### config.mk
export PLATFORM = asap7
export DESIGN_NAME = guard_recovery_ctrl
export DESIGN_NICKNAME = d
export VERILOG_FILES = /design/src/rtl/slv_pkg.sv /design/src/rtl/recovery_timer.sv /design/src/rtl/guard_recovery_ctrl.sv
export SDC_FILE = /design/constraint.sdc
export NUM_CORES = 1
export LEC_CHECK = 0
export BUFFER_PORTS_ARGS = -buffer_cell BUFx2_ASAP7_75t_R
export CAP_MARGIN = 20
export CORE_ASPECT_RATIO = 0.8
export CORE_UTILIZATION = 45
export CORNER = BC
export DETAILED_ROUTE_END_ITERATION = 10
export PLACE_DENSITY = 0.68
export SLEW_MARGIN = 25
export SYNTH_ARGS = -nofsm -noshare
export SYNTH_HDL_FRONTEND = slang
export SYNTH_SLANG_ARGS = --single-unit
### constraint.sdc
# times in ps, capacitances in fF
create_clock -name clk_i -period 370 [get_ports clk_i]
set_clock_uncertainty 10 [all_clocks]
set_input_delay 37 -clock clk_i [delete_from_list [all_inputs] [get_ports clk_i]]
set_output_delay 37 -clock clk_i [all_outputs]
set_load 2 [all_outputs]
### src/rtl/slv_pkg.sv
// Shared types for the guarded-slave recovery controller.
//   recovery_state_e : sequencer states
//   recovery_cause_t : latched recovery cause {drain_to, wr, rd}
//   max3             : helper used to size the shared timer
package slv_pkg;

    typedef enum logic [2:0] {
        StIdle    = 3'd0,
        StDrain   = 3'd1,
        StReset   = 3'd2,
        StRecover = 3'd3,
        StClear   = 3'd4
    } recovery_state_e;

    typedef struct packed {
        logic drain_to;
        logic wr;
        logic rd;
    } recovery_cause_t;

    function automatic int unsigned max3(int unsigned a, int unsigned b, int unsigned c);
        int unsigned m;
        m = (a > b) ? a : b;
        return (m > c) ? m : c;
    endfunction

endpackage

### src/rtl/recovery_timer.sv
// Shared up-counter for the recovery sequencer.
//   clk_i, rst_i : clock, synchronous active-high reset
//   clear_i      : force the count to zero (has priority over enable_i)
//   enable_i     : increment the count
//   term_i       : terminal value to compare against
//   done_o       : count equals term_i
module recovery_timer #(
    parameter int unsigned Width = 9
) (
    input  logic             clk_i,
    input  logic             rst_i,
    input  logic             clear_i,
    input  logic             enable_i,
    input  logic [Width-1:0] term_i,
    output logic             done_o
);

    logic [Width-1:0] count_q;

    always_ff @(posedge clk_i) begin
        if (rst_i || clear_i) begin
            count_q <= '0;
        end else if (enable_i) begin
            count_q <= count_q + 1'b1;
        end
    end

    assign done_o = (count_q == term_i);

endmodule

### src/rtl/guard_recovery_ctrl.sv
// Recovery sequencer for a guarded AXI slave: isolate, drain (bounded),
// reset the slave, wait a recovery window, then clear the guards.
//   clk_i, rst_i           : clock, synchronous active-high reset
//   enable_i               : allow a new sequence to start
//   rd/wr_reset_req_i      : level reset requests from the guards
//   rd/wr_outstanding_i    : outstanding transaction counts
//   irq_ack_i              : clear irq_o
//   isolate_o, slv_rst_o   : slave isolation and reset
//   reset_clear_o          : guard reset-state clear
//   guard_en_o, busy_o     : guard enable (low while recovering), sequencer busy
//   irq_o, cause_o         : sticky interrupt, latched cause {drain_to, wr, rd}
//   reset_cnt_o            : saturating count of RESET entries
module guard_recovery_ctrl
    import slv_pkg::*;
#(
    parameter int unsigned DrainCycles   = 256,
    parameter int unsigned RstCycles     = 16,
    parameter int unsigned RecoverCycles = 8,
    parameter int unsigned OutCntWidth   = 6,
    parameter int unsigned RstCntWidth   = 16
) (
    input  logic                   clk_i,
    input  logic                   rst_i,
    input  logic                   enable_i,
    input  logic                   rd_reset_req_i,
    input  logic                   wr_reset_req_i,
    input  logic [OutCntWidth-1:0] rd_outstanding_i,
    input  logic [OutCntWidth-1:0] wr_outstanding_i,
    input  logic                   irq_ack_i,
    output logic                   isolate_o,
    output logic                   slv_rst_o,
    output logic                   reset_clear_o,
    output logic                   guard_en_o,
    output logic                   busy_o,
    output logic                   irq_o,
    output logic [2:0]             cause_o,
    output logic [RstCntWidth-1:0] reset_cnt_o
);

    localparam int unsigned TimerMax   = max3(DrainCycles, RstCycles, RecoverCycles);
    localparam int unsigned TimerWidth = $clog2(TimerMax + 1);

    if (DrainCycles < 1 || RstCycles < 1 || RecoverCycles < 1) begin : g_bad_params
        $error("guard_recovery_ctrl: cycle parameters must be >= 1");
    end

    recovery_state_e       state_q, state_d;
    recovery_cause_t       cause_q;
    logic                  isolate_q, slv_rst_q, reset_clear_q, guard_en_q, busy_q, irq_q;
    logic [RstCntWidth-1:0] reset_cnt_q;

    logic                  start;
    logic                  outs_zero;
    logic                  timer_clear;
    logic                  timer_done;
    logic [TimerWidth-1:0] timer_term;

    assign start     = enable_i && (rd_reset_req_i || wr_reset_req_i);
    assign outs_zero = (rd_outstanding_i == '0) && (wr_outstanding_i == '0);

    // Timer restarts on every state change, so each state counts from zero.
    assign timer_clear = (state_d != state_q) || (state_q == StIdle) || (state_q == StClear);

    always_comb begin
        timer_term = '0;
        unique case (state_q)
            StDrain:   timer_term = TimerWidth'(DrainCycles - 1);
            StReset:   timer_term = TimerWidth'(RstCycles - 1);
            StRecover: timer_term = TimerWidth'(RecoverCycles - 1);
            default:   timer_term = '0;
        endcase
    end

    recovery_timer #(
        .Width (TimerWidth)
    ) u_timer (
        .clk_i    (clk_i),
        .rst_i    (rst_i),
        .clear_i  (timer_clear),
        .enable_i (!timer_clear),
        .term_i   (timer_term),
        .done_o   (timer_done)
    );

    always_comb begin
        state_d = state_q;
        unique case (state_q)
            StIdle:    if (start) state_d = StDrain;
            StDrain:   if (outs_zero || timer_done) state_d = StReset;
            StReset:   if (timer_done) state_d = StRecover;
            StRecover: if (timer_done) state_d = StClear;
            StClear:   if (!rd_reset_req_i && !wr_reset_req_i) state_d = StIdle;
            default:   state_d = StIdle;
        endcase
    end

    // Outputs are registered decodes of the next state so they line up with state_q.
    always_ff @(posedge clk_i) begin
        if (rst_i) begin
            state_q       <= StIdle;
            isolate_q     <= 1'b0;
            slv_rst_q     <= 1'b0;
            reset_clear_q <= 1'b0;
            guard_en_q    <= 1'b1;
            busy_q        <= 1'b0;
            irq_q         <= 1'b0;
            cause_q       <= '0;
            reset_cnt_q   <= '0;
        end else begin
            state_q       <= state_d;
            isolate_q     <= (state_d == StDrain) || (state_d == StReset) ||
                             (state_d == StRecover);
            slv_rst_q     <= (state_d == StReset);
            reset_clear_q <= (state_d == StClear);
            guard_en_q    <= (state_d == StIdle);
            busy_q        <= (state_d != StIdle);

            if (state_q == StIdle && state_d == StDrain) begin
                irq_q            <= 1'b1;
                cause_q.drain_to <= 1'b0;
                cause_q.wr       <= wr_reset_req_i;
                cause_q.rd       <= rd_reset_req_i;
            end else if (irq_ack_i) begin
                irq_q <= 1'b0;
            end

            if (state_q == StDrain && state_d == StReset) begin
                // Leaving DRAIN with traffic still pending means the timeout fired.
                if (!outs_zero) cause_q.drain_to <= 1'b1;
                if (reset_cnt_q != '1) reset_cnt_q <= reset_cnt_q + 1'b1;
            end
        end
    end

    assign isolate_o     = isolate_q;
    assign slv_rst_o     = slv_rst_q;
    assign reset_clear_o = reset_clear_q;
    assign guard_en_o    = guard_en_q;
    assign busy_o        = busy_q;
    assign irq_o         = irq_q;
    assign cause_o       = cause_q;
    assign reset_cnt_o   = reset_cnt_q;

endmodule

### asap7_excerpts/config.mk
# Some lines of asap7/config.mk
# A value set with ?= is a default, which the design's own settings replace.
export DONT_USE_CELLS          = *x1p*_ASAP7* *xp*_ASAP7*
export DONT_USE_CELLS          += SDF* ICG*
export IO_PLACER_H             ?= M4
export IO_PLACER_V             ?= M5
export MIN_ROUTING_LAYER       ?= M2
export MIN_CLK_ROUTING_LAYER   ?= M4
export MAX_ROUTING_LAYER       ?= M7
### asap7_excerpts/tech.lef
# Some lines of asap7/lef/asap7_tech_1x_201209.lef
LAYER M2
  TYPE ROUTING ;
  DIRECTION HORIZONTAL ;
  WIDTH 0.018 ;
  PITCH 0.045 0.036 ;
END M2
LAYER M3
  TYPE ROUTING ;
  DIRECTION VERTICAL ;
  PITCH 0.036 ;
  WIDTH 0.018 ;
END M3
LAYER M4
  TYPE ROUTING ;
  DIRECTION HORIZONTAL ;
  PITCH 0.048 ;
  WIDTH 0.024 ;
END M4
LAYER M5
  TYPE ROUTING ;
  DIRECTION VERTICAL ;
  PITCH 0.048 ;
  WIDTH 0.024 ;
END M5
LAYER M6
  TYPE ROUTING ;
  DIRECTION HORIZONTAL ;
  PITCH 0.064 ;
  WIDTH 0.032 ;
END M6
LAYER M7
  TYPE ROUTING ;
  DIRECTION VERTICAL ;
  PITCH 0.064 ;
  WIDTH 0.032 ;
  TYPE ROUTING ;
  DIRECTION VERTICAL ;
END M7
# Some lines of asap7/lef/asap7sc7p5t_28_R_1x_220121a.lef
SITE asap7sc7p5t
  CLASS CORE ;
  SIZE 0.054 BY 0.270 ;
END asap7sc7p5t
### asap7_excerpts/setRC.tcl
# Some lines of asap7/setRC.tcl
# kohm/um and fF/um, for estimates until the routed wires are extracted.
set_layer_rc -layer M2 -resistance 4.62311E-02 -capacitance 1.84542E-01
set_layer_rc -layer M3 -resistance 3.63251E-02 -capacitance 1.53955E-01
set_layer_rc -layer M4 -resistance 2.03083E-02 -capacitance 1.89434E-01
set_layer_rc -layer M5 -resistance 1.93005E-02 -capacitance 1.71593E-01
set_layer_rc -layer M6 -resistance 1.18619E-02 -capacitance 1.76146E-01
set_layer_rc -layer M7 -resistance 1.25311E-02 -capacitance 1.47030E-01
set_wire_rc -signal -resistance 3.23151E-02 -capacitance 1.73323E-01
set_wire_rc -clock -resistance 5.13971E-02 -capacitance 1.44549E-01
### asap7_excerpts/cells.lib
/* Parts of the Liberty data used for synthesis and timing (excerpt, values as in the source). It
   holds, for a selection of cell families, the type with the most instances after synthesis (run
   1). It also covers part of the worst setup path after synthesis (run 1). Some of that path's arcs
   have their delay table, with only the index points near the path's slews and loads. Units and
   nominal conditions, the same in each file, are given once. Everything else is left out. */
/* asap7/lib/NLDM/asap7sc7p5t_INVBUF_RVT_FF_nldm_220122.lib.gz */
library (asap7sc7p5t_INVBUF_RVT_FF_nldm_211120) {
  delay_model : table_lookup;
  capacitive_load_unit (1,ff);
  leakage_power_unit : "1pW";
  time_unit : "1ps";
  voltage_unit : "1V";
  nom_temperature : 0;
  nom_voltage : 0.77;
  operating_conditions (PVT_0P77V_0C) {
    process : 1;
    temperature : 0;
    voltage : 0.77;
  }
  lu_table_template (delay_template_7x7_x1) {
    variable_1 : input_net_transition;
    variable_2 : total_output_net_capacitance;
  }
  cell (BUFx2_ASAP7_75t_R) {
    area : 0.0729;
    pin (Y) {
      direction : output;
      function : "A";
      max_capacitance : 92.16;
      timing () {
        related_pin : "A";
        timing_sense : positive_unate;
        timing_type : combinational;
        cell_rise (delay_template_7x7_x1) {
          index_1 ("10, 20, 40");
          index_2 ("5.76, 11.52");
          values ( \
            "20.7855, 28.5441", \
            "23.4934, 31.2509", \
            "27.2907, 35.1222" \
          );
        }
      }
    }
    pin (A) {
      direction : input;
      capacitance : 0.577042;
      rise_capacitance : 0.577042;
      fall_capacitance : 0.576706;
    }
  }
  cell (INVx1_ASAP7_75t_R) {
    area : 0.04374;
    leakage_power () {
      value : 32.6162;
    }
    pin (Y) {
      direction : output;
      function : "!A";
      max_capacitance : 46.08;
    }
    pin (A) {
      direction : input;
      capacitance : 0.683716;
      rise_capacitance : 0.683678;
      fall_capacitance : 0.683716;
    }
  }
}
/* asap7/lib/NLDM/asap7sc7p5t_OA_RVT_FF_nldm_211120.lib.gz */
library (asap7sc7p5t_OA_RVT_FF_nldm_211120) {
  lu_table_template (delay_template_7x7_x1) {
    variable_1 : input_net_transition;
    variable_2 : total_output_net_capacitance;
  }
  cell (OA21x2_ASAP7_75t_R) {
    area : 0.10206;
    pin (Y) {
      direction : output;
      function : "(A1 * B) + (A2 * B)";
      max_capacitance : 92.16;
      timing () {
        related_pin : "A1";
        timing_sense : positive_unate;
        timing_type : combinational;
        cell_rise (delay_template_7x7_x1) {
          index_1 ("5, 10");
          index_2 ("1.44, 2.88");
          values ( \
            "15.7801, 18.3333", \
            "17.2546, 19.8084" \
          );
        }
      }
    }
    pin (A1) {
      direction : input;
      capacitance : 0.618357;
      rise_capacitance : 0.61012;
      fall_capacitance : 0.618357;
    }
    pin (A2) {
      direction : input;
      capacitance : 0.64849;
      rise_capacitance : 0.64849;
      fall_capacitance : 0.648421;
    }
    pin (B) {
      direction : input;
      capacitance : 0.636321;
      rise_capacitance : 0.636321;
      fall_capacitance : 0.629252;
    }
  }
  cell (OA31x2_ASAP7_75t_R) {
    area : 0.2187;
    pin (Y) {
      direction : output;
      function : "(A1 * B1) + (A2 * B1) + (A3 * B1)";
      max_capacitance : 92.16;
      timing () {
        related_pin : "A2";
        timing_sense : positive_unate;
        timing_type : combinational;
        cell_rise (delay_template_7x7_x1) {
          index_1 ("20, 40");
          index_2 ("1.44, 2.88, 5.76");
          values ( \
            "23.7169, 26.425, 31.002", \
            "28.6597, 31.4174, 36.0283" \
          );
        }
      }
    }
    pin (A1) {
      direction : input;
      capacitance : 0.976859;
      rise_capacitance : 0.958731;
      fall_capacitance : 0.976859;
    }
    pin (A2) {
      direction : input;
      capacitance : 0.981166;
      rise_capacitance : 0.965254;
      fall_capacitance : 0.981166;
    }
    pin (A3) {
      direction : input;
      capacitance : 1.15869;
      rise_capacitance : 1.15869;
      fall_capacitance : 1.1571;
    }
    pin (B1) {
      direction : input;
      capacitance : 0.556164;
      rise_capacitance : 0.556164;
      fall_capacitance : 0.54864;
    }
  }
}
/* asap7/lib/NLDM/asap7sc7p5t_SIMPLE_RVT_FF_nldm_211120.lib.gz */
library (asap7sc7p5t_SIMPLE_RVT_FF_nldm_250407) {
  lu_table_template (delay_template_7x7) {
    variable_1 : input_net_transition;
    variable_2 : total_output_net_capacitance;
  }
  cell (AND3x1_ASAP7_75t_R) {
    area : 0.08748;
    cell_leakage_power : 64.4823;
    leakage_power () {
      value : 64.4823;
    }
    pin (Y) {
      direction : output;
      function : "(A * B * C)";
      max_capacitance : 46.08;
    }
    pin (A) {
      direction : input;
      capacitance : 0.653322;
      rise_capacitance : 0.652422;
      fall_capacitance : 0.653322;
    }
    pin (B) {
      direction : input;
      capacitance : 0.612447;
      rise_capacitance : 0.612447;
      fall_capacitance : 0.601276;
    }
    pin (C) {
      direction : input;
      capacitance : 0.645417;
      rise_capacitance : 0.645417;
      fall_capacitance : 0.633478;
    }
  }
  cell (OR3x1_ASAP7_75t_R) {
    area : 0.08748;
    cell_leakage_power : 72.8067;
    leakage_power () {
      value : 72.8067;
    }
    pin (Y) {
      direction : output;
      function : "(A) + (B) + (C)";
      max_capacitance : 46.08;
    }
    pin (A) {
      direction : input;
      capacitance : 0.653695;
      rise_capacitance : 0.653695;
      fall_capacitance : 0.652467;
    }
    pin (B) {
      direction : input;
      capacitance : 0.613187;
      rise_capacitance : 0.60146;
      fall_capacitance : 0.613187;
    }
    pin (C) {
      direction : input;
      capacitance : 0.646268;
      rise_capacitance : 0.633163;
      fall_capacitance : 0.646268;
    }
  }
  cell (OR5x1_ASAP7_75t_R) {
    area : 0.11664;
    pin (Y) {
      direction : output;
      function : "(A) + (B) + (C) + (D) + (E)";
      max_capacitance : 46.08;
      timing () {
        related_pin : "D";
        timing_sense : positive_unate;
        timing_type : combinational;
        cell_fall (delay_template_7x7) {
          index_1 ("20, 40");
          index_2 ("1.44, 2.88, 5.76");
          values ( \
            "36.7786, 41.9195, 50.4247", \
            "39.5975, 44.7668, 53.2798" \
          );
        }
      }
    }
    pin (A) {
      direction : input;
      capacitance : 0.56734;
      rise_capacitance : 0.56734;
      fall_capacitance : 0.565436;
    }
    pin (B) {
      direction : input;
      capacitance : 0.522478;
      rise_capacitance : 0.511084;
      fall_capacitance : 0.522478;
    }
    pin (C) {
      direction : input;
      capacitance : 0.520474;
      rise_capacitance : 0.508527;
      fall_capacitance : 0.520474;
    }
    pin (D) {
      direction : input;
      capacitance : 0.52088;
      rise_capacitance : 0.508005;
      fall_capacitance : 0.52088;
    }
    pin (E) {
      direction : input;
      capacitance : 0.561649;
      rise_capacitance : 0.547954;
      fall_capacitance : 0.561649;
    }
  }
}
/* asap7/lib/NLDM/asap7sc7p5t_SEQ_RVT_FF_nldm_220123.lib */
library (asap7sc7p5t_SEQ_RVT_FF_nldm_220123) {
  lu_table_template (delay_template_7x7) {
    variable_1 : input_net_transition;
    variable_2 : total_output_net_capacitance;
  }
  cell (DFFHQNx1_ASAP7_75t_R) {
    area : 0.2916;
    leakage_power () {
      value : 150.698;
    }
    pin (QN) {
      direction : output;
      function : "IQN";
      max_capacitance : 46.08;
      timing () {
        related_pin : "CLK";
        timing_sense : non_unate;
        timing_type : rising_edge;
        cell_fall (delay_template_7x7) {
          index_1 ("5, 10");
          index_2 ("2.88, 5.76");
          values ( \
            "41.5655, 50.4255", \
            "43.095, 51.954" \
          );
        }
      }
    }
    pin (CLK) {
      direction : input;
      capacitance : 0.52201;
      rise_capacitance : 0.517449;
      fall_capacitance : 0.52201;
    }
    pin (D) {
      direction : input;
      capacitance : 0.62135;
      rise_capacitance : 0.62135;
      fall_capacitance : 0.619256;
    }
    ff (IQN,IQNN) {
      clocked_on : "CLK";
      next_state : "!D";
    }
  }
}
Use of the excerpt's cells after synthesis (run 1)

Cells by type:

| cell type        | number | area of all instances (um^2) |
|---|---|---|
| DFFHQNx1         | 36     | 10.498 |
| INVx1            | 30     | 1.312 |
| AND3x1           | 17     | 1.487 |
| OR3x1            | 15     | 1.312 |
| BUFx2            | 10     | 0.729 |
| OA21x2           | 8      | 0.816 |
| OA31x2           | 3      | 0.656 |
| OR5x1            | 2      | 0.233 |
| other types (22) | 108    | 11.635 |
| total            | 229    | 28.679 |

Worst setup path after synthesis (run 1), arc by arc

Ideal clock, no wire load.

Kind: register to register
Launch clock arrival: 0.0 ps

Arc by arc:

| cell type | pins      | transitions  | input transition (ps) | fanout | output load (fF) | cell delay (ps) | output arrival (ps) |
|---|---|---|---|---|---|---|---|
| DFFHQNx1  | CLK -> QN | rise -> fall | 0.0                   | 6      | 4.60             | 45.3            | 45.3 |
| OR5x1     | D -> Y    | fall -> fall | 32.8                  | 4      | 2.92             | 43.9            | 89.2 |
| OR4x1     | C -> Y    | fall -> fall | 23.0                  | 6      | 4.37             | 39.8            | 129.0 |
| OAI21x1   | A1 -> Y   | fall -> rise | 27.8                  | 3      | 1.83             | 16.8            | 145.8 |
| BUFx2     | A -> Y    | rise -> rise | 21.0                  | 10     | 7.40             | 25.9            | 171.7 |
| OA31x2    | A2 -> Y   | rise -> rise | 25.0                  | 1      | 0.61             | 23.4            | 195.0 |
| OA21x2    | A1 -> Y   | rise -> rise | 7.5                   | 1      | 0.62             | 15.1            | 210.1 |

Data arrival time: 210.1 ps
Required time: 344.9 ps
Slack: 134.8 ps

==> metrics.log, run 1 <==
INFO  metric count_of_buffers_added_by_post_cts_timing_repair_for_setup = 0
INFO  metric timing.critical_path.slowest_cell_delay = 71 ps
INFO  metric criticalPathCategory = reg -> reg
INFO  metric power.share.switching = 34.5%
INFO  metric diodes = 0
INFO  metric setup_viol_count_final = 0
INFO  metric clock_sinks = 36
INFO  metric finalCriticalPeriod = 282 ps
INFO  metric fmax = 3.55 GHz
INFO  metric clkSlewWorstSetupHoldPaths = 23 ps
INFO  metric synth_area_per_cell = 0.125 um2
INFO  metric grt_util_all_layers = 6.79%
INFO  metric tritoncts = done
INFO  metric power.leakage = 19.5 nW
INFO  metric totalPowerFinal = 390 uW
INFO  metric yosysUniqueCellTypes = 30
INFO  metric start_util = 46.1%
INFO  metric cts_repair_resize_count = 0
INFO  metric power_per_cell_area = 11900 mW/mm2
INFO  metric grt_start_max_net_pins = 22
INFO  metric clock_tree.root_cell = BUFx2_ASAP7_75t_R
INFO  metric crit_path_max_fanout = 15
INFO  metric arrival_time_worst_endpoint = 310 ps
INFO  metric cp-start-kind = flop
INFO  metric via_count_of_the_first_global_routing_pass = 1959
INFO  metric drv_slew = 0
INFO  metric whs_path_depth = 3
INFO  metric drive_gt1_share = 35.1%
INFO  metric timing_worst_slew_pin_value = 108 ps
INFO  metric gpl.final_weighted_congestion = 0.533
INFO  metric detail-route-antenna-nets = 0
INFO  metric die_width = 10.9 um
INFO  metric cp_cell_sequence = INVx2, OA31x2, OA22x2, AOI21x1, AOI211x1, OA211x2
INFO  metric share_comb_of_total_power = 31.8%
INFO  metric detailedPlacementHpwl = 401 um
INFO  metric hold_path.class = in -> reg
INFO  metric slew_headroom = 66.2%
INFO  metric route.detailed.drc = 0
INFO  metric clk_path_buf_depth = 2
INFO  metric endpoint_type_of_the_worst_setup_path = flop
INFO  metric fin_crit_sh = 76.1%
INFO  metric cap_violations = 0
INFO  metric via_per_inst = 6.74
INFO  metric yosysWarningCount = 1
INFO  metric cts.hold.buffers_added = 0
INFO  metric post_synth_inst_count = 229
INFO  metric clock_latency = 38 ps
INFO  metric timing.critical_path.required = 398 ps
INFO  metric globalRouteOverflowTotal = 0
INFO  metric switching_power_of_the_nets = 135 uW
INFO  metric boundaryPins = 43
INFO  metric htree_levels = 2
INFO  metric grt_pass1_wl = 892 um
INFO  metric synth-seq-area-share = 36.6%
INFO  metric fp.dieArea = 99.9 um2
INFO  metric core-area = 62.2 um2
INFO  metric fin_nets = 283
INFO  metric via_count = 2135
INFO  metric clockPowerShare = 22.8%
INFO  metric detail_route.wl_per_cell = 1.70 um
INFO  metric drt_pass1_iterations = 3
INFO  metric hold_violations = 0
INFO  metric reg2reg_depth = 6
INFO  metric cpMaxStageDelayCell = DFFHQNx1_ASAP7_75t_R
INFO  metric area_growth = 14.2%
INFO  metric irDropWorstVdd = 2.72 mV
INFO  metric chip_height = 9.14 um
INFO  metric grt_setup_unrepaired = false
INFO  metric post-place-cells = 310
INFO  metric cts_buffers = 5
INFO  metric ys_async_sr_fraction = 0%
INFO  metric power.share.sequential = 45.4%
INFO  metric yosys_register_bits = 36
INFO  metric internal_power = 255 uW
INFO  metric finalWirelength = 538 um
INFO  metric portBuffers = 42
INFO  metric mappedNetlistArea = 28.7 um2
INFO  metric placement_rows = 26
INFO  metric syn_nets = 247
INFO  metric synth_flop_cell = DFFHQNx1_ASAP7_75t_R
INFO  metric status = complete, no violations
INFO  metric iter_0_drt_violations = 75
INFO  metric finalSetupTns = 0 ps
INFO  metric stdcell_count = 317
[cells in the mapped netlist, drive strengths merged, types with 8 or more instances]
cell / count / area, um2
DFFHQN: 36 / 10.5
INV: 33 / 1.49
AND3: 18 / 1.59
OR3: 15 / 1.31
AO21: 13 / 1.14
BUF: 13 / 1.17
NOR2: 12 / 1.05
OR4: 11 / 1.12
NAND2: 9 / 0.787
AND2: 8 / 0.700
OA21: 8 / 0.816
OR2: 8 / 0.700
[final timing paths]
| check | slack (ps) | startpoint | endpoint |
|---|---|---|---|
| min reg2reg | 30 | reset_cnt_o[15] | reset_cnt_o[15] |
| max reg2reg | 88 | state_q[2] | slv_rst_o |
| min | 7 | irq_ack_i | irq_o |
| max | 88 | state_q[2] | slv_rst_o |
[metal layers]
metal / up-vias / wire [um] / global-route usage (%)
M1: 867 / - / -
M2: 1112 / 245 / 17.2
M3: 137 / 217 / 10.8
M4: 19 / 59 / 2.90
M5: 0 / 15 / 2.61
M6: 0 / 0 / 0
M7: - / 0 / 0
[stage by stage]
step                      area, um2  utilization, %  hold WS (ps)  worst slack (ps)
final                          32.8            52.7          6.80              88.3
after global routing           32.8            52.7          5.84              81.4
after CTS                      32.8            52.7          5.96              92.4
after detailed placement       32.1            51.6          29.7              86.2
after global placement         32.1            51.6          29.8              91.1
after floorplan                28.7               -          27.7               135
[cell usage in the layout, fill, tap and decap left out]
master,n
AO21x1_ASAP7_75t_R,13
AO32x1_ASAP7_75t_R,1
OA31x2_ASAP7_75t_R,3
BUFx12_ASAP7_75t_R,1
OR4x1_ASAP7_75t_R,11
OR5x1_ASAP7_75t_R,2
BUFx2_ASAP7_75t_R,48
OR3x1_ASAP7_75t_R,15
AOI211x1_ASAP7_75t_R,2
DFFHQNx1_ASAP7_75t_R,36
NOR2x1_ASAP7_75t_R,12
AO31x2_ASAP7_75t_R,3
OR2x2_ASAP7_75t_R,8
AND3x2_ASAP7_75t_R,1
AND4x1_ASAP7_75t_R,5
OA211x2_ASAP7_75t_R,5
INVx1_ASAP7_75t_R,30
AO211x2_ASAP7_75t_R,1
NAND3x1_ASAP7_75t_R,1
OA21x2_ASAP7_75t_R,8
AND3x1_ASAP7_75t_R,17
INVx2_ASAP7_75t_R,3
XOR2x2_ASAP7_75t_R,3
OAI21x1_ASAP7_75t_R,5
NAND2x1_ASAP7_75t_R,9
NOR3x1_ASAP7_75t_R,1
AOI21x1_ASAP7_75t_R,6
OA22x2_ASAP7_75t_R,1
AND2x2_ASAP7_75t_R,8
AND5x1_ASAP7_75t_R,6
[critical path: cells and delay by family, from the launching register on]
family	cells	cell delay, ps
buffers and inverters	1	17
DFF	1	71
AOI/OAI and AO/OA	5	178
[area by class of cell]
cell class / count / area, um2
Fill cell: 351 / 29.4
Sequential cell: 36 / 10.5
Tap cell: 52 / 1.52
Timing Repair Buffer: 42 / 3.06
Inverter: 33 / 1.49
Clock buffer: 7 / 0.671
Multi-Input combinational cell: 147 / 15.5
[power by group through the flow]
stage	logic, mW	registers, mW	clock network, mW
after global placement	0.124	0.183	0
after detailed placement	0.124	0.183	0
after global routing	0.129	0.178	0.0945
after floorplan	0.121	0.177	0
after CTS	0.124	0.177	0.0895
final	0.124	0.177	0.0888
[sequential cells by signal, indices dropped and copies added, names as in the netlist]
signal and flops:
u_timer.count_q 9, busy_o 1, irq_o 1, state_q 3, guard_en_o 1, reset_cnt_o 16, isolate_o 1, cause_o 3
slv_rst_o 1
[logic make-up after synthesis]
kind of cell	after synthesis	share of synthesized area (%)
AND/OR/NAND/NOR	96	31.5
AO/OA/AOI/OAI	48	21.0
buffers and inverters	46	9.25
flip-flops	36	36.6
XOR/XNOR	3	1.68
(Power assumes the default switching activity.)
==> run 2: changes to the inputs <==
--- a/config.mk
+++ b/config.mk
@@ -5,13 +5,14 @@
 export SDC_FILE = /design/constraint.sdc
 export NUM_CORES = 1
 export LEC_CHECK = 0
+export ABC_AREA = 1
 export BUFFER_PORTS_ARGS = -buffer_cell BUFx2_ASAP7_75t_R
 export CAP_MARGIN = 20
 export CORE_ASPECT_RATIO = 0.8
 export CORE_UTILIZATION = 45
 export CORNER = BC
 export DETAILED_ROUTE_END_ITERATION = 10
-export PLACE_DENSITY = 0.68
+export PLACE_DENSITY = 0.7
 export SLEW_MARGIN = 25
 export SYNTH_ARGS = -nofsm -noshare
 export SYNTH_HDL_FRONTEND = slang
==> constraint.sdc (replaced) <==
# times in ps, capacitances in fF
create_clock -name clk_i -period 240 [get_ports clk_i]
set_clock_uncertainty 10 [all_clocks]
set_input_delay 24 -clock clk_i [delete_from_list [all_inputs] [get_ports clk_i]]
set_output_delay 24 -clock clk_i [all_outputs]
set_load 2 [all_outputs]
==> run 2 against run 1 <==
Compared with the run above: fmax grew 21%; non-clock buffer count is 29 higher; utilization grew 4.5 points; critical path type unchanged; critical path depth grew 6; via count down 0.80%; clock power grew 39%.
==> metrics.log, run 2 <==
INFO  metric clock_tree.root_cell = BUFx2_ASAP7_75t_R (unchanged)
INFO  metric timing_worst_slew_pin_value = 76.2 ps (was 108 ps)
INFO  metric status = complete, no violations (unchanged)
INFO  metric grt_pass1_wl = 839 um (was 892 um)
INFO  metric syn_nets = 271 (was 247)
INFO  metric diodes = 0 (unchanged)
INFO  metric globalRouteOverflowTotal = 0 (unchanged)
INFO  metric synth_largest_area_cell = DFFHQNx1_ASAP7_75t_R (unchanged)
INFO  metric netlist_top_cells_count = 46 x INVx1_ASAP7_75t_R, 36 x DFFHQNx1_ASAP7_75t_R, 35 x NOR2x1_ASAP7_75t_R (was 36 x DFFHQNx1_ASAP7_75t_R, 30 x INVx1_ASAP7_75t_R, 17 x AND3x1_ASAP7_75t_R)
INFO  metric post_route_worst_setup_slack = 6.81 ps (was 88.3 ps)
INFO  metric yosys_register_bits = 36 (unchanged)
INFO  metric portBuffers = 42 (unchanged)
INFO  metric crit_path_max_fanout = 6 (was 15)
INFO  metric power.leakage = 24.3 nW (was 19.5 nW)
INFO  metric grt_start_max_net_pins = 17 (was 22)
INFO  metric timing.critical_path.slowest_cell_delay = 40 ps (was 71 ps)
INFO  metric ys_async_sr_fraction = 0% (unchanged)
INFO  metric via_count = 2118 (was 2135)
INFO  metric via_count_of_the_first_global_routing_pass = 2037 (was 1959)
INFO  metric cpMaxStageDelayCell = DFFHQNx1_ASAP7_75t_R (unchanged)
INFO  metric detailedPlacementHpwl = 407 um (was 401 um)
INFO  metric cap_violations = 0 (unchanged)
INFO  metric htree_levels = 2 (unchanged)
INFO  metric fp.dieArea = 106 um2 (was 99.9 um2)
INFO  metric grt_util_all_layers = 6.09% (was 6.79%)
INFO  metric die_width = 11.3 um (was 10.9 um)
INFO  metric clock_latency = 38 ps (about the same)
INFO  metric post-route-cell-area = 38.5 um2 (was 32.8 um2)
INFO  metric clkSlewWorstSetupHoldPaths = 24 ps (was 23 ps)
INFO  metric detail-route-antenna-nets = 0 (unchanged)
INFO  metric route.detailed.drc = 0 (unchanged)
INFO  metric timing.hold.ws = 4.65 ps (was 6.80 ps)
INFO  metric clock_sinks = 36 (unchanged)
INFO  metric yosysUniqueCellTypes = 26 (was 30)
INFO  metric core-area = 67.3 um2 (was 62.2 um2)
INFO  metric detail_route.wirelength.m2 = 213 um (was 245 um)
INFO  metric irDropWorstVdd = 6.55 mV (was 2.72 mV)
INFO  metric fmax = 4.29 GHz (was 3.55 GHz)
INFO  metric endpoint_type_of_the_worst_setup_path = flop (unchanged)
INFO  metric drive_gt1_share = 40.1% (was 35.1%)
INFO  metric hold_violations = 0 (unchanged)
INFO  metric finalCriticalPeriod = 233 ps (was 282 ps)
INFO  metric placement.cell_area = 37.3 um2 (was 32.1 um2)
INFO  metric synth_area_per_cell = 0.122 um2 (was 0.125 um2)
INFO  metric chip_height = 9.41 um (was 9.14 um)
INFO  metric yosysWarningCount = 1 (unchanged)
INFO  metric drv_slew = 0 (unchanged)
INFO  metric arrival_time_worst_endpoint = 250 ps (was 310 ps)
INFO  metric criticalPathCategory = reg -> reg (unchanged)
INFO  metric synth-seq-area-share = 34.0% (was 36.6%)
INFO  metric fin_crit_sh = 97.2% (was 76.1%)
INFO  metric final_common_cell = BUFx2_ASAP7_75t_R (unchanged)
INFO  metric placement_rows = 27 (was 26)
INFO  metric grt_setup_unrepaired = true (was false)
INFO  metric slew_headroom = 76.2% (was 66.2%)
INFO  metric gpl.final_weighted_congestion = 0.534 (was 0.533)
INFO  metric iter_0_drt_violations = 44 (was 75)
INFO  metric routed-wl-m4 = 41 um (was 59 um)
INFO  metric cp_cell_sequence = BUFx6f, NAND3x2, INVx4, NAND2x1, AOI21x1, BUFx3, NAND3x1, BUFx3, AOI21x1, AOI21x1, INVx1, NAND3x1 (was INVx2, OA31x2, OA22x2, AOI21x1, AOI211x1, OA211x2)
INFO  metric fin_nets = 344 (was 283)
INFO  metric clk_path_buf_depth = 2 (unchanged)
INFO  metric hold_path.class = in -> reg (unchanged)
INFO  metric post_synth_inst_count = 253 (was 229)
INFO  metric crit_buf_inv = 5 (was 1)
INFO  metric power_per_cell_area = 20700 mW/mm2 (was 11900 mW/mm2)
INFO  metric cts_buffers = 5 (unchanged)
INFO  metric path_common_cell = AOI21x1_ASAP7_75t_R
INFO  metric cp-start-kind = flop (unchanged)
INFO  metric mappedNetlistArea = 30.9 um2 (was 28.7 um2)
INFO  metric timing.critical_path.required = 257 ps (was 398 ps)
INFO  metric finalWirelength = 495 um (was 538 um)
INFO  metric boundaryPins = 43 (unchanged)
INFO  metric detail_route.wl_per_cell = 1.30 um (was 1.70 um)
INFO  metric tritoncts = done (unchanged)
INFO  metric start_util = 45.9% (was 46.1%)
INFO  metric synthTopCellsByArea = DFFHQNx1_ASAP7_75t_R 34%, NOR2x1_ASAP7_75t_R 9.9%, AOI21x1_ASAP7_75t_R 8.3% (was DFFHQNx1_ASAP7_75t_R 37%, AND3x1_ASAP7_75t_R 5.2%, INVx1_ASAP7_75t_R 4.6%)
INFO  metric totalPowerFinal = 796 uW (was 390 uW)
INFO  metric pre_cts_slack = 1.60 ps (was 86.2 ps)
INFO  metric via_per_inst = 5.56 (was 6.74)
INFO  metric leading_cell_types_in_the_layout_fill_and_taps_excluded = 52 x BUFx2_ASAP7_75t_R, 45 x INVx1_ASAP7_75t_R, 35 x NOR2x1_ASAP7_75t_R, 35 x DFFHQNx1_ASAP7_75t_R, 23 x BUFx3_ASAP7_75t_R (was 48 x BUFx2_ASAP7_75t_R, 36 x DFFHQNx1_ASAP7_75t_R, 30 x INVx1_ASAP7_75t_R)
INFO  metric critPathTopFamily = buffers and inverters (was compound AO/OA/AOI/OAI gates)
INFO  metric synth_flop_cell = DFFHQNx1_ASAP7_75t_R (unchanged)
INFO  metric area_growth = 24.6% (was 14.2%)
INFO  metric drt_pass1_iterations = 2 (was 3)
INFO  metric m3RoutedLength = 223 um (was 217 um)
INFO  metric synth_top_area_share = 34.0% (was 36.6%)
INFO  metric setup_viol_count_final = 0 (unchanged)
INFO  metric largest_register_ffs = 16 (unchanged)
INFO  metric synth.most_common_cell = INVx1_ASAP7_75t_R (was DFFHQNx1_ASAP7_75t_R)
run 2: cell count changes after synthesis, moves of 10 or more:
cell	change
NOR2x1_ASAP7_75t_R	+23
AOI21x1_ASAP7_75t_R	+16
INVx1_ASAP7_75t_R	+16
OR3x1_ASAP7_75t_R	-15
OAI21x1_ASAP7_75t_R	+11
OR4x1_ASAP7_75t_R	-10
run 2: final cells by class:
cell class | count | area [um2]
fillers | 378 | 28.8
inverters | 51 | 2.38
multi-input cells | 161 | 17.7
repair buffers | 71 | 5.73
clock buffers | 8 | 0.627
flip-flops and latches | 36 | 10.5
well taps | 54 | 1.57
run 2: power breakdown:
part	total (mW)	internal, mW	leakage, nW	switching (mW)
logic	0.383	0.165	18.0	0.218
clock network	0.123	0.0486	0.391	0.0742
registers	0.290	0.273	5.93	0.0171
total	0.796	0.487	24.3	0.309
run 2: worst register-to-register path: cells and delay by family, from the launching register on:
family | cells | stage delay, ps
buffers and inverters | 5 | 76
DFF | 1 | 40
and+or+nand+nor | 4 | 62
AOI/OAI and AO/OA | 3 | 35
run 2: cell families (layout without fill, tap and decap cells):
group           count (synthesis)  in the layout  synth area share, %
buf+inv                        56            130                 9.54
compound gates                 57             57                 20.4
flops                          36             36                 34.0
simple gates                   96             96                 31.9
xor+xnor                        8              8                 4.15
run 2: per-stage QoR:
| stage | util (%) | TNS [ps] | cells |
|---|---|---|---|
| after CTS | 56.5 | 0 | 376 |
| after global placement | 55.4 | 0 | 366 |
| after detailed placement | 55.4 | 0 | 366 |
| final | 57.2 | 0 | 381 |
| after global routing | 57.2 | -2.15 | 381 |
| after floorplan | - | -204 | 253 |
run 2: path summary, 6_finish.rpt:
path,from,endpoint,slack [ps],cells past startpoint
worst min-delay path,irq_ack_i,irq_o,5,4
worst max-delay path,state_q[2],busy_o,7,12
worst min register to register,cause_o[1],cause_o[1],37,2
worst max register to register,state_q[2],busy_o,7,12
run 2: metal layers:
layer	track usage [%]	share of wire [%]	vias to the layer above
M6	0	0	0
M1	-	-	935
M2	13.5	43	1078
M4	2.63	8.3	22
M5	1.93	3.2	0
M7	0	0	-
M3	11.6	45	83
run 2: timing repair:
action,4_1_cts,5_1_grt
pin swaps,0,3
gates resized for setup,1,1
hold buffers,2,1
setup buffers,0,4
setup endpoints to repair,1,14
endpoints found under the hold margin,2,1
==> run 3: changes to the inputs <==
--- a/config.mk
+++ b/config.mk
@@ -6,13 +6,14 @@
 export NUM_CORES = 1
 export LEC_CHECK = 0
 export ABC_AREA = 1
-export BUFFER_PORTS_ARGS = -buffer_cell BUFx2_ASAP7_75t_R
+export BUFFER_PORTS_ARGS = -buffer_cell BUFx4_ASAP7_75t_R
 export CAP_MARGIN = 20
 export CORE_ASPECT_RATIO = 0.8
-export CORE_UTILIZATION = 45
+export CORE_UTILIZATION = 51
 export CORNER = BC
+export CTS_CLUSTER_SIZE = 30
 export DETAILED_ROUTE_END_ITERATION = 10
-export PLACE_DENSITY = 0.7
+export PLACE_DENSITY = 0.78
 export SLEW_MARGIN = 25
 export SYNTH_ARGS = -nofsm -noshare
 export SYNTH_HDL_FRONTEND = slang
==> run 3 against run 2 <==
Compared with the run above: combinational power grew 6.3%; hold slack gained 0.80 ps; setup slack lost 2.4 ps; via count grew 2.3%; critical path type unchanged; largest cell class unchanged; highest routed layer unchanged.
==> metrics.log, run 3 (synthesis gave the netlist of run 2 again) <==
INFO  metric drt_pass1_iterations = 2 (unchanged)
INFO  metric tritoncts = done (unchanged)
INFO  metric setup_viol_count_final = 0 (unchanged)
INFO  metric final_common_cell = INVx1_ASAP7_75t_R (was BUFx2_ASAP7_75t_R)
INFO  metric area_growth = 27.8% (was 24.6%)
INFO  metric via_count_of_the_first_global_routing_pass = 2021 (was 2037)
INFO  metric irDropWorstVdd = 6.66 mV (was 6.55 mV)
INFO  metric grt_setup_unrepaired = true (unchanged)
INFO  metric hold_path.class = in -> reg (unchanged)
INFO  metric stdcell_count = 372 (was 381)
INFO  metric power_per_cell_area = 21100 mW/mm2 (was 20700 mW/mm2)
INFO  metric core-area = 58.3 um2 (was 67.3 um2)
INFO  metric gpl.final_weighted_congestion = 0.524 (was 0.534)
INFO  metric htree_levels = 2 (unchanged)
INFO  metric fmax = 4.24 GHz (was 4.29 GHz)
INFO  metric boundaryPins = 43 (unchanged)
INFO  metric status = complete, no violations (unchanged)
INFO  metric timing_worst_slew_pin_value = 77.9 ps (was 76.2 ps)
INFO  metric fp.dieArea = 95.9 um2 (was 106 um2)
INFO  metric timing.critical_path.required = 262 ps (was 257 ps)
INFO  metric setup.worst_path.start = state_q[0] (was state_q[2])
INFO  metric portBuffers = 42 (unchanged)
INFO  metric slew_headroom = 75.7% (was 76.2%)
INFO  metric fin_nets = 340 (was 344)
INFO  metric start_util = 52.9% (was 45.9%)
INFO  metric placement_rows = 25 (was 27)
INFO  metric clkSlewWorstSetupHoldPaths = 24 ps (about the same)
INFO  metric finalCriticalPeriod = 236 ps (was 233 ps)
INFO  metric detail_route.wl_per_cell = 1.35 um (was 1.30 um)
INFO  metric largest_register_ffs = 16 (unchanged)
INFO  metric clock_sinks = 36 (unchanged)
INFO  metric grt_util_all_layers = 6.87% (was 6.09%)
INFO  metric via_per_inst = 5.82 (was 5.56)
INFO  metric diodes = 0 (unchanged)
INFO  metric endpoint_type_of_the_worst_setup_path = flop (unchanged)
INFO  metric finalWirelength = 502 um (was 495 um)
INFO  metric criticalPathCategory = reg -> reg (unchanged)
INFO  metric drive_gt1_share = 39.8% (was 40.1%)
INFO  metric fin_crit_sh = 98.2% (was 97.2%)
INFO  metric cts_buffers = 5 (unchanged)
INFO  metric cp-start-kind = flop (unchanged)
INFO  metric reg_to_reg_critical_path_startpoint = state_q[0] (was state_q[2])
INFO  metric clock_latency = 38 ps (about the same)
INFO  metric cap_violations = 0 (unchanged)
INFO  metric via_count = 2166 (was 2118)
INFO  metric detailedPlacementHpwl = 395 um (was 407 um)
INFO  metric seqCellArea = 10.5 um2 (unchanged)
INFO  metric iter_0_drt_violations = 39 (was 44)
INFO  metric pre_cts_slack = -3.20 ps (was 1.60 ps)
INFO  metric drv_slew = 0 (unchanged)
INFO  metric power.leakage = 25.8 nW (was 24.3 nW)
INFO  metric clock_tree.root_cell = BUFx2_ASAP7_75t_R (unchanged)
INFO  metric post_route_worst_setup_slack = 4.42 ps (was 6.81 ps)
INFO  metric route.detailed.drc = 0 (unchanged)
INFO  metric chip_height = 8.96 um (was 9.41 um)
INFO  metric grt_start_max_net_pins = 19 (was 17)
INFO  metric arrival_time_worst_endpoint = 257 ps (was 250 ps)
INFO  metric grt_pass1_wl = 839 um (unchanged)
INFO  metric hold_path_startpoint = rd_reset_req_i (was irq_ack_i)
INFO  metric detail-route-antenna-nets = 0 (unchanged)
INFO  metric clk_path_buf_depth = 2 (unchanged)
INFO  metric die_width = 10.7 um (was 11.3 um)
INFO  metric fillers = 314 (was 378)
INFO  metric crit_path_max_fanout = 18 (was 6)
INFO  metric leading_cell_types_in_the_layout_fill_and_taps_excluded = 44 x INVx1_ASAP7_75t_R, 42 x BUFx4_ASAP7_75t_R, 35 x NOR2x1_ASAP7_75t_R, 35 x DFFHQNx1_ASAP7_75t_R, 22 x AOI21x1_ASAP7_75t_R (was 52 x BUFx2_ASAP7_75t_R, 45 x INVx1_ASAP7_75t_R, 35 x NOR2x1_ASAP7_75t_R, 35 x DFFHQNx1_ASAP7_75t_R, 23 x BUFx3_ASAP7_75t_R)
INFO  metric post-place-cells = 354 (was 366)
INFO  metric globalRouteOverflowTotal = 0 (unchanged)
INFO  metric hold_violations = 0 (unchanged)
INFO  metric area_used_by_multi_input_combinational_logic = 17.7 um2 (about the same)
[run 3: cell count changes in the layout (fill, tap and decap cells not counted), moves of 2 or more]
| cell | previous run | this run |
|---|---|---|
| BUFx4_ASAP7_75t_R | 0 | 42 |
| BUFx3_ASAP7_75t_R | 23 | 21 |
| BUFx6f_ASAP7_75t_R | 3 | 1 |
| BUFx2_ASAP7_75t_R | 52 | 8 |
[run 3: power breakdown]
group / internal, mW / switching (mW) / leakage [nW] / total, mW
Sequential: 0.273 / 0.0172 / 5.93 / 0.290
Clock: 0.0615 / 0.0744 / 0.489 / 0.136
Combinational: 0.184 / 0.222 / 19.4 / 0.407
[run 3: routing by layer]
layer	vias to the layer above	GRT usage (%)	wire length, um
M3	80	13.1	237
M2	1132	14.8	207
M1	926	-	-
M5	0	2.59	17
M6	0	0	0
M7	-	0	0
M4	28	3.06	39
[run 3: critical path, cell delays in order (launching register included)]
cell and delay (ps):
DFFHQNx1_ASAP7_75t_R 47, INVx3_ASAP7_75t_R 12, NAND3x2_ASAP7_75t_R 23, INVx4_ASAP7_75t_R 7
NAND2x1_ASAP7_75t_R 9, AOI21x1_ASAP7_75t_R 12, NAND2x2_ASAP7_75t_R 13, NOR2x1_ASAP7_75t_R 11
OAI21x1_ASAP7_75t_R 17, NOR2x2_ASAP7_75t_R 13, BUFx12f_ASAP7_75t_R 17, AO21x2_ASAP7_75t_R 23
NOR2x2_ASAP7_75t_R 7
[run 3: worst paths after layout]
kind              slack (ps)               to  cells past startpoint
hold reg to reg           37       cause_o[0]                      2
setup / recovery           4  reset_cnt_o[10]                     12
setup reg to reg           4  reset_cnt_o[10]                     12
hold / removal             5       cause_o[0]                      3
[run 3: what timing repair did]
action,CTS,global route
pin swaps,1,12
resized for setup,1,5
setup buffers,0,9
hold endpoints to repair,6,0
hold buffers,2,0
endpoints found under the setup margin,8,19
[run 3: cell type report]
class,count,share of cell area (%)
multi-input combinational,161,44.9
sequential,36,26.6
timing repair buffer,67,16.9
inverter,51,6.10
tap,50,3.70
clock buffer,7,1.70
[run 3: per-stage QoR]
step           power, mW  setup TNS (ps)  hold WS [ps]  utilization [%]  instance area [um2]
2_1_floorplan      0.565            -204          23.8                -                 31.1
3_3_place_gp       0.649               0          36.0             64.5                 37.6
3_5_place_dp       0.653           -17.3          36.9             64.5                 37.6
4_1_cts            0.781               0          5.22             65.9                 38.4
5_1_grt            0.858           -16.4          3.39             67.7                 39.5
6_report           0.833               0          5.45             67.7                 39.5
